`config.mk`:
```
export PLATFORM = asap7
export DESIGN_NAME = decode_ascii_hex
export DESIGN_NICKNAME = d
export VERILOG_FILES = /design/src/rtl/decode_ascii_hex_pkg.sv /design/src/rtl/decode_ascii_hex_hex.sv /design/src/rtl/decode_ascii_hex.sv
export SDC_FILE = /design/constraint.sdc
export NUM_CORES = 1
export LEC_CHECK = 0
export BUFFER_PORTS_ARGS = -buffer_cell BUFx4_ASAP7_75t_R
export CORE_UTILIZATION = 55
export CORNER = TC
export DETAILED_ROUTE_END_ITERATION = 10
export PLACE_DENSITY = 0.88
export REMOVE_ABC_BUFFERS = 1
export SYNTH_ARGS = -nofsm -noshare
export SYNTH_HDL_FRONTEND = slang
export SYNTH_SLANG_ARGS = --single-unit
```
`constraint.sdc`:
```
# times in ps, capacitances in fF
create_clock -name clk -period 430 [get_ports clk]
set_clock_uncertainty 20 [all_clocks]
set_input_delay 86 -clock clk [delete_from_list [all_inputs] [get_ports clk]]
set_output_delay 86 -clock clk [all_outputs]
set_load 5 [all_outputs]
```
`src/rtl/decode_ascii_hex_pkg.sv`:
```
// Shared constants for the ASCII-to-7-segment path: segment table, blank code,
// letter ranges and the keyboard-layout character mapping.
package decode_ascii_hex_pkg;

  localparam logic [7:0] CHR_LA   = 8'h61;  // 'a'
  localparam logic [7:0] CHR_LZ   = 8'h7A;  // 'z'
  localparam logic [7:0] CHR_UA   = 8'h41;  // 'A'
  localparam logic [7:0] CHR_UZ   = 8'h5A;  // 'Z'
  localparam logic [7:0] CHR_D0   = 8'h30;  // '0'
  localparam logic [7:0] CHR_D9   = 8'h39;  // '9'
  localparam logic [7:0] CASE_OFS = 8'h20;

  localparam logic [6:0] SEG_BLANK = 7'h7F;

  // Active-low segments, bit0=a .. bit6=g; element [n] is the glyph for nibble n.
  localparam logic [15:0][6:0] SEG_TBL = {
    7'h0E, 7'h06, 7'h21, 7'h46, 7'h03, 7'h08, 7'h10, 7'h00,
    7'h78, 7'h02, 7'h12, 7'h19, 7'h30, 7'h24, 7'h79, 7'h40
  };

  // US layout symbols sitting above the number row.
  function automatic logic [7:0] shift_digit(input logic [3:0] d);
    logic [7:0] c;
    case (d)
      4'd1:    c = 8'h21;
      4'd2:    c = 8'h40;
      4'd3:    c = 8'h23;
      4'd4:    c = 8'h24;
      4'd5:    c = 8'h25;
      4'd6:    c = 8'h5E;
      4'd7:    c = 8'h26;
      4'd8:    c = 8'h2A;
      4'd9:    c = 8'h28;
      default: c = 8'h29;
    endcase
    return c;
  endfunction

  function automatic logic [7:0] eff_char(input logic [7:0] a, input logic caps,
                                          input logic shift);
    logic [7:0] c;
    c = a;
    if (shift && a >= CHR_D0 && a <= CHR_D9)
      c = shift_digit(a[3:0]);
    else if ((caps ^ shift) && a >= CHR_LA && a <= CHR_LZ)
      c = a - CASE_OFS;
    else if ((caps ^ shift) && a >= CHR_UA && a <= CHR_UZ)
      c = a + CASE_OFS;
    return c;
  endfunction

endpackage

```
`src/rtl/decode_ascii_hex_hex.sv`:
```
// Combinational nibble-to-segment decoder (active-low glyphs, blank when disabled).
module decode_hex
  import decode_ascii_hex_pkg::*;
(
  input  logic [3:0] nibble,
  input  logic       en,
  output logic [6:0] seg
);

  always_comb begin
    seg = SEG_BLANK;
    if (en) seg = SEG_TBL[nibble];
  end

endmodule

```
`src/rtl/decode_ascii_hex.sv`:
```
// Maps a raw key code through caps/shift to the effective character and
// registers it together with its two hex digits on 7-segment displays.
module decode_ascii_hex
  import decode_ascii_hex_pkg::*;
#(
  parameter bit ACTIVE_LOW = 1'b1
) (
  input  logic       clk,
  input  logic       reset,
  input  logic [7:0] ascii,
  input  logic       en,
  input  logic       caps,
  input  logic       shift,
  output logic [7:0] ascii_out,
  output logic [6:0] hex_lo,
  output logic [6:0] hex_hi
);

  localparam logic [6:0] SEG_OFF = ACTIVE_LOW ? SEG_BLANK : ~SEG_BLANK;

  logic [7:0]      chr_nxt;
  logic            dig_en;
  logic [1:0][6:0] seg_raw;
  logic [1:0][6:0] seg_nxt;

  assign chr_nxt = eff_char(ascii, caps, shift);
  // NUL renders blank so an idle keyboard shows nothing rather than "00".
  assign dig_en  = en && (chr_nxt != 8'h00);

  for (genvar g = 0; g < 2; g++) begin : g_dig
    decode_hex u_dec (
      .nibble (chr_nxt[g*4 +: 4]),
      .en     (dig_en),
      .seg    (seg_raw[g])
    );
    assign seg_nxt[g] = ACTIVE_LOW ? seg_raw[g] : ~seg_raw[g];
  end

  always_ff @(posedge clk or posedge reset) begin
    if (reset) begin
      ascii_out <= 8'h00;
      hex_lo    <= SEG_OFF;
      hex_hi    <= SEG_OFF;
    end else begin
      ascii_out <= chr_nxt;
      hex_lo    <= seg_nxt[0];
      hex_hi    <= seg_nxt[1];
    end
  end

endmodule

```
==> results of run 1 <==
==> path summary, 6_finish.rpt <==
check                          endpoint  slack [ps]  cells after the start
max                           hex_hi[6]          48                     10
min                        ascii_out[7]          36                      1
max in group asynchronous     hex_lo[0]         225                      2
min in group asynchronous  ascii_out[1]          75                      2
==> area by class of cell <==
type / count / area, um^2
clock buffers: 3 / 0.219
inverters: 35 / 1.65
tie cells: 22 / 0.962
repair buffers: 42 / 4.23
flip-flops and latches: 22 / 8.34
multi-input cells: 106 / 11.3
well taps: 46 / 1.34
fillers: 202 / 11.2
==> cells by family (layout without fill, tap and decap cells) <==
logic type | Yosys count | after routing | synth area share, %
buffers and inverters | 47 | 80 | 11.9
AND/OR/NAND/NOR | 49 | 49 | 20.3
AO/OA/AOI/OAI | 51 | 51 | 25.9
flip-flops | 22 | 22 | 37.4
other | 1 | 22 | 0.196
adder cells (fa/ha/maj) | 1 | 1 | 0.588
XOR/XNOR | 5 | 5 | 3.66
==> flip-flops by register name (all words and copies together) (netlist names) <==
| register | count |
|---|---|
| hex_hi | 7 |
| hex_lo | 7 |
| ascii_out | 8 |
==> through the flow <==
step | setup WS [ps] | hold WS [ps] | cells | cell area (um^2) | power, mW
after detailed placement | 0.665 | 90.1 | 273 | 27.8 | 0.114
after floorplan | 44.0 | 55.6 | 185 | 22.2 | 0.0937
after global routing | 42.1 | 33.2 | 276 | 28.0 | 0.140
final | 47.7 | 35.6 | 276 | 28.0 | 0.135
after global placement | 5.40 | 90.1 | 273 | 27.8 | 0.113
after CTS | 51.9 | 33.9 | 276 | 28.0 | 0.136
==> power groups by stage <==
stage | logic (mW) | clock network (mW) | registers, mW
6_report | 0.0558 | 0.0232 | 0.0563
3_3_place_gp | 0.0553 | 0 | 0.0578
4_1_cts | 0.0558 | 0.0238 | 0.0564
2_1_floorplan | 0.0359 | 0 | 0.0578
5_1_grt | 0.0582 | 0.0250 | 0.0565
3_5_place_dp | 0.0558 | 0 | 0.0580
==> cell usage after synthesis (all sizes together) <==
cell,instances
OA31,2
OR4,7
OR2,7
OAI21,7
XOR2,2
AO22,2
TIEHI,1
AOI211,2
OA21,3
OR5,1
XNOR2,3
AND5,2
MAJ,1
INV,35
NAND2,5
OR3,4
NOR2,10
DFFASRHQN,22
AND2,7
AND3,6
AO21,21
AO32,4
AO221,5
AOI21,2
BUF,12
OA211,3
==> per-layer routing <==
| metal | wire (um) | part of all wire, % | vias to the layer above |
|---|---|---|---|
| M7 | 0 | 0 | - |
| M6 | 0 | 0 | 0 |
| M5 | 16 | 4.2 | 0 |
| M4 | 39 | 10 | 17 |
| M3 | 200 | 52 | 89 |
| M2 | 128 | 33 | 913 |
| M1 | - | - | 677 |
==> critical path, stage by stage <==
cell and delay [ps]:
BUFx4 28, BUFx6f 26, INVx1 26, AND5x1 44, OA211x2 30, AO221x1 55, INVx8 19, AND2x2 26
AO32x1 29, OR3x1 29
==> impl_metrics.env, run 1 <==
export IMPL_status="complete, no violations"
export IMPL_cts_setup_buffers=0
export IMPL_antenna_cells=0
export IMPL_end_kind="register"
export IMPL_p_per_area_nw_per_um2=4830
export IMPL_p_sw_share_pct=35.7
export IMPL_drt_iter0_drc=68
export IMPL_cts_tree="done"
export IMPL_fp_dieW_um=8.37
export IMPL_finalSetupTns_ps=0
export IMPL_synthTopCellsByArea="DFFASRHQNx1, AO21x1, INVx1, OAI21x1, NOR2x1"
export IMPL_p_sw_mw=0.0484
export IMPL_combPwrFrac_pct=41.2
export IMPL_critPathKind="input port to register"
export IMPL_cts_made_buffers=3
export IMPL_max_freq_mhz=2620
export IMPL_synth_largest_area_cell="DFFASRHQNx1"
export IMPL_rows=23
export IMPL_required_ps=451
export IMPL_layout_drive_gt1_share_pct=32.6
export IMPL_grt_util_m3_pct=14.5
export IMPL_tightest_slew_ps=220
export IMPL_maxCapViolations=0
export IMPL_avgViaCountPerCell=6.14
export IMPL_nets=245
export IMPL_grt_use_m4_pct=1.75
export IMPL_grt_max_degree=23
export IMPL_grt_pass1_vias=1503
export IMPL_routed_wl_um=384
export IMPL_use_m2_pct=15.2
export IMPL_routedWlPerCell_um=1.39
export IMPL_slew_headroom_pct=31.3
export IMPL_vias=1696
export IMPL_hold_viol=0
export IMPL_cp_arrival_ps=404
export IMPL_crit_path_start="ascii[2]"
export IMPL_antenna_left=0
export IMPL_ir_worst_vdd_uv=1770
export IMPL_grt_pass1_wl_um=631
export IMPL_pwr_share_clk_pct=17.1
export IMPL_htreeDepth=1
export IMPL_syn_area_um2=22.3
export IMPL_io_buffers=34
export IMPL_synthDistinctLibCells=32
export IMPL_clk_pin_slew_worst_paths_ps=33
export IMPL_synth_warnings=1
export IMPL_finalCritPeriodShare_pct=88.9
export IMPL_core_um2=39.2
export IMPL_ctsHoldBuffers=0
export IMPL_syn_avg_cell_area_um2=0.127
export IMPL_synth_top_area_share_pct=37.4
export IMPL_dp_hpwl_um=310
export IMPL_worstPathMaxFanout=16
export IMPL_grt_overflow=0
export IMPL_rsz0062_at_grt="no"
export IMPL_final_common_cell="BUFx4"
export IMPL_synth_cells=176
export IMPL_min_period_ps=382
export IMPL_dieArea_um2=70.0
export IMPL_gp_congestion=0.458
export IMPL_cts_repair_resize_count=0
export IMPL_slew_violations=0
export IMPL_grt_most_used_layer="M2"
export IMPL_min_from="ascii[7]"
export IMPL_final_core_util_pct=71.4
export IMPL_io_pins=35
export IMPL_seqPwrFrac_pct=41.6
export IMPL_startpoint_type="input port"
export IMPL_root_buffer="BUFx2"
export IMPL_p_int_mw=0.0869
export IMPL_clockBufferDepth=2
export IMPL_route_detailed_drc=0
export IMPL_area_growth_pct=25.6
export IMPL_layout_common_cells="BUFx4, INVx1, DFFASRHQNx1, TIEHIx1, AO21x1"
export IMPL_grt_usage_pct=7.01
export IMPL_leakage_nw=18.8
export IMPL_die_y_um=8.37
export IMPL_setup_viol=0
export IMPL_ys_seq_elements=22
export IMPL_cts_sinks=22
export IMPL_seq_area_frac_synth_pct=37.4
export IMPL_start_util_pct=56.9
export IMPL_hold_path_class="input port to register"
export IMPL_dr_pass1_iters=3
Note: power is estimated with default switching activity, not from simulation.
==> run 2: changes to the inputs <==
Settings changed: BUFFER_PORTS_ARGS -buffer_cell BUFx4_ASAP7_75t_R to -buffer_cell BUFx2_ASAP7_75t_R.
==> impl_metrics.env, run 2 (synthesized netlist as in run 1, its figures left out) <==
export IMPL_setup_viol=0
export IMPL_drt_iter0_drc=61
export IMPL_cts_made_buffers=3
export IMPL_dp_hpwl_um=303
export IMPL_grt_pass1_wl_um=638
export IMPL_final_cells=277
export IMPL_routed_wl_um=375
export IMPL_critPathTopFamily="compound AO/OA/AOI/OAI gates"
export IMPL_routedWlPerCell_um=1.35
export IMPL_regArea_um2=8.34
export IMPL_critical_path_slowest_cell="AO221x1"
export IMPL_critPathKind="input port to register"
export IMPL_ir_worst_vdd_uv=1810
export IMPL_antenna_left=0
export IMPL_io_buffers=34
export IMPL_clk_pin_slew_worst_paths_ps=35
export IMPL_hold_viol=0
export IMPL_cts_sinks=22
export IMPL_startpoint_type="input port"
export IMPL_grt_pass1_vias=1528
export IMPL_finalSetupTns_ps=0
export IMPL_nets=245
export IMPL_dieArea_um2=70.0
export IMPL_final_core_util_pct=69.2
export IMPL_slew_violations=0
export IMPL_die_y_um=8.37
export IMPL_route_detailed_drc=0
export IMPL_vias=1642
export IMPL_gp_congestion=0.467
export IMPL_finalCritPeriodShare_pct=86.4
export IMPL_antenna_cells=0
export IMPL_wl_m3_um=187
export IMPL_cts_tree="done"
export IMPL_grt_usage_pct=6.92
export IMPL_leakage_nw=17.1
export IMPL_grt_overflow=0
export IMPL_min_period_ps=371
export IMPL_end_kind="register"
export IMPL_ctsHoldBuffers=0
export IMPL_wirelength_m2_um=135
export IMPL_final_common_cell="BUFx2"
export IMPL_fp_dieW_um=8.37
export IMPL_cts_repair_resize_count=0
export IMPL_dpl_cell_count=273
export IMPL_cp_arrival_ps=395
export IMPL_area_growth_pct=21.6
export IMPL_cpPeakStageDelay_ps=54
export IMPL_io_pins=35
export IMPL_reg_top3="ascii_out x8, hex_hi x7, hex_lo x7"
export IMPL_max_freq_mhz=2690
export IMPL_slew_headroom_pct=32.7
export IMPL_core_um2=39.2
export IMPL_crit_buf_inv=4
export IMPL_status="complete, no violations"
export IMPL_dr_pass1_iters=2
export IMPL_layout_setup_ws_ps=58.6
export IMPL_htreeDepth=1
export IMPL_rows=23
export IMPL_pre_cts_ws_ps=9.68
export IMPL_cts_setup_buffers=0
export IMPL_layout_common_cells="BUFx2, INVx1, DFFASRHQNx1, TIEHIx1, AO21x1"
export IMPL_holdWs_ps=33.7
export IMPL_layout_drive_gt1_share_pct=32.9
export IMPL_avgViaCountPerCell=5.93
export IMPL_p_per_area_nw_per_um2=5150
export IMPL_grt_max_degree=23
export IMPL_largest_reg_flops=8
export IMPL_fillCellCount=231
export IMPL_multi_input_area_um2=11.3
export IMPL_clockBufferDepth=2
export IMPL_rsz0062_at_grt="no"
export IMPL_tightest_slew_ps=215
export IMPL_dr_wl_m4_um=35
export IMPL_path_cells="BUFx2, BUFx3, INVx1, AND5x1, OA211x2, AO221x1, INVx8, AND2x2, AO32x1, OR3x1"
export IMPL_start_util_pct=56.9
export IMPL_required_ps=453
export IMPL_maxCapViolations=0
export IMPL_worstPathMaxFanout=8
export IMPL_hold_path_class="input port to register"
export IMPL_largest_register="ascii_out"
export IMPL_root_buffer="BUFx2"
==> run 2: changes by cell type in the layout (fill, tap and decap cells not counted) <==
| cell | change |
|---|---|
| BUFx2 | +34 |
| BUFx4 | -34 |
| BUFx3 | +1 |
| BUFx6f | -1 |
| BUFx8 | +1 |
==> run 2: cell type report <==
cell class | count | area share [%]
Tap cell | 46 | 4.94
Clock buffer | 4 | 1.45
Inverter | 35 | 6.07
Multi-Input combinational cell | 106 | 41.5
Tie cell | 22 | 3.55
Sequential cell | 22 | 30.7
Timing Repair Buffer | 42 | 11.7
==> run 2: where the power goes <==
group	switching [mW]	total, mW	internal, mW
sequential	0.00127	0.0562	0.0550
clock	0.0170	0.0320	0.0150
combinational	0.0311	0.0516	0.0205
total	0.0494	0.140	0.0904
==> run 2: through the flow <==
step | instance area, um^2 | power, mW
global placement | 26.7 | 0.109
global route | 27.1 | 0.144
CTS | 27.1 | 0.140
floorplan | 22.2 | 0.0937
finish | 27.1 | 0.140
detailed placement | 26.7 | 0.110
==> run 2: routing by layer <==
layer  GRT usage, %  vias to the layer above  part of all wire (%)
M2             15.2                      856                    36
M3             14.5                       92                    50
M5             2.48                        0                   4.3
M4             1.63                       17                   9.3
M6                0                        0                     0
M1                -                      677                     -
M7                0                        -                     0
==> run 2: final timing paths <==
check,start,end,depth (start not counted)
max,ascii[2],hex_hi[6],10
min,ascii[7],ascii_out[7],1
max in group asynchronous,reset,hex_hi[3],2
min in group asynchronous,reset,ascii_out[3],2
==> run 3: changes to the inputs <==
Settings changed: GPL_ROUTABILITY_DRIVEN set to 0, PLACE_DENSITY 0.88 to 0.77.
==> impl_metrics.env, run 3 (synthesized netlist as in run 1, its figures left out) <==
export IMPL_cts_repair_resize_count=0
export IMPL_dp_hpwl_um=331
export IMPL_fillCellCount=232
export IMPL_antenna_left=0
export IMPL_maxCapViolations=0
export IMPL_slew_violations=0
export IMPL_max_freq_mhz=2620
export IMPL_finalCritPeriodShare_pct=88.7
export IMPL_cp_arrival_ps=401
export IMPL_tightest_slew_ps=216
export IMPL_status="complete, no violations"
export IMPL_core_um2=39.2
export IMPL_grt_pass1_vias=1576
export IMPL_fp_dieW_um=8.37
export IMPL_cts_sinks=22
export IMPL_io_buffers=34
export IMPL_dieArea_um2=70.0
export IMPL_finalSetupTns_ps=0
export IMPL_hold_path_end="ascii_out[2]"
export IMPL_dr_pass1_iters=4
export IMPL_ctsHoldBuffers=0
export IMPL_die_y_um=8.37
export IMPL_htreeDepth=1
export IMPL_avgViaCountPerCell=6.18
export IMPL_final_core_util_pct=68.6
export IMPL_whs_path_depth=2
export IMPL_worstPathMaxFanout=17
export IMPL_required_ps=450
export IMPL_grt_max_degree=23
export IMPL_startpoint_type="input port"
export IMPL_cts_setup_buffers=0
export IMPL_min_period_ps=381
export IMPL_route_detailed_drc=0
export IMPL_root_buffer="BUFx2"
export IMPL_io_pins=35
export IMPL_antenna_cells=0
export IMPL_largest_register="ascii_out"
export IMPL_clockBufferDepth=2
export IMPL_seqPwrFrac_pct=42.9
export IMPL_drt_iter0_drc=52
export IMPL_largest_reg_flops=8
export IMPL_hold_path_class="input port to register"
export IMPL_vias=1700
export IMPL_grt_usage_pct=7.30
export IMPL_start_util_pct=56.9
export IMPL_layout_drive_gt1_share_pct=32.3
export IMPL_routed_wl_um=402
export IMPL_p_int_mw=0.0828
export IMPL_pwr_share_clk_pct=17.4
export IMPL_p_sw_mw=0.0484
export IMPL_p_sw_share_pct=36.9
export IMPL_layout_common_cells="BUFx2, INVx1, DFFASRHQNx1, TIEHIx1, AO21x1"
export IMPL_grt_pass1_wl_um=669
export IMPL_combPwrFrac_pct=39.7
export IMPL_slew_headroom_pct=32.4
export IMPL_min_from="ascii[2]"
export IMPL_area_growth_pct=20.7
export IMPL_grt_overflow=0
export IMPL_ir_worst_vdd_uv=1660
export IMPL_final_common_cell="BUFx2"
export IMPL_cts_tree="done"
export IMPL_end_kind="register"
export IMPL_p_per_area_nw_per_um2=4870
export IMPL_cts_made_buffers=3
export IMPL_leakage_nw=16.9
export IMPL_setup_viol=0
export IMPL_reg_top3="ascii_out x8, hex_hi x7, hex_lo x7"
export IMPL_nets=244
export IMPL_routedWlPerCell_um=1.46
export IMPL_critPathKind="input port to register"
export IMPL_rows=23
export IMPL_hold_viol=0
export IMPL_clk_pin_slew_worst_paths_ps=32
export IMPL_rsz0062_at_grt="no"
[run 3: changes by cell type in the layout (fill, tap and decap cells not counted), sizes merged]
cell / previous run / this run
BUF: 46 / 44
[run 3: metrics by stage]
step / power [mW] / area [um^2] / instances / worst slack, ps / hold WS, ps
after detailed placement: 0.110 / 26.7 / 272 / 3.36 / 105
final: 0.131 / 26.9 / 275 / 48.7 / 51.2
after global routing: 0.135 / 26.9 / 275 / 44.5 / 49.7
after floorplan: 0.0937 / 22.2 / 185 / 44.0 / 55.6
after global placement: 0.109 / 26.7 / 272 / 10.1 / 103
after CTS: 0.132 / 26.9 / 275 / 53.0 / 49.4
[run 3: metal layers]
layer	wire [um]	vias to the layer above	track usage (%)
M1	-	675	-
M2	136	924	14.9
M3	214	90	16.3
M4	39	11	1.94
M5	12	0	2.29
M6	0	0	0
M7	0	-	0
[run 3: cell type report]
class | count | area, um^2 | share of cell area (%)
tap | 46 | 1.34 | 4.98
sequential | 22 | 8.34 | 31.0
tie | 22 | 0.962 | 3.57
clock buffer | 3 | 0.219 | 0.812
inverter | 35 | 1.65 | 6.12
multi-input combinational | 106 | 11.3 | 41.9
timing repair buffer | 41 | 3.15 | 11.7
[run 3: how the worst max path moves through the flow]
stage                         from        end  slack (ps)
after floorplan           ascii[0]  hex_hi[6]          44
after global placement    ascii[1]  hex_hi[6]          10
after detailed placement  ascii[1]  hex_hi[6]           3
after CTS                 ascii[1]  hex_hi[6]          53
after global routing      ascii[1]  hex_hi[6]          44
final                     ascii[2]  hex_hi[6]          49
[run 3: critical path, stage by stage]
cell,delay (ps)
BUFx2,22
BUFx6f,27
INVx1,26
AND5x1,44
OA211x2,31
AO221x1,55
INVx8,19
AND2x2,26
AO32x1,30
OR3x1,30
[run 3: power groups by stage]
stage | Sequential [mW] | Combinational [mW] | Clock, mW
after floorplan | 0.0578 | 0.0359 | 0
after global placement | 0.0578 | 0.0511 | 0
after detailed placement | 0.0579 | 0.0520 | 0
after CTS | 0.0563 | 0.0521 | 0.0232
after global routing | 0.0564 | 0.0542 | 0.0243
final | 0.0563 | 0.0520 | 0.0228
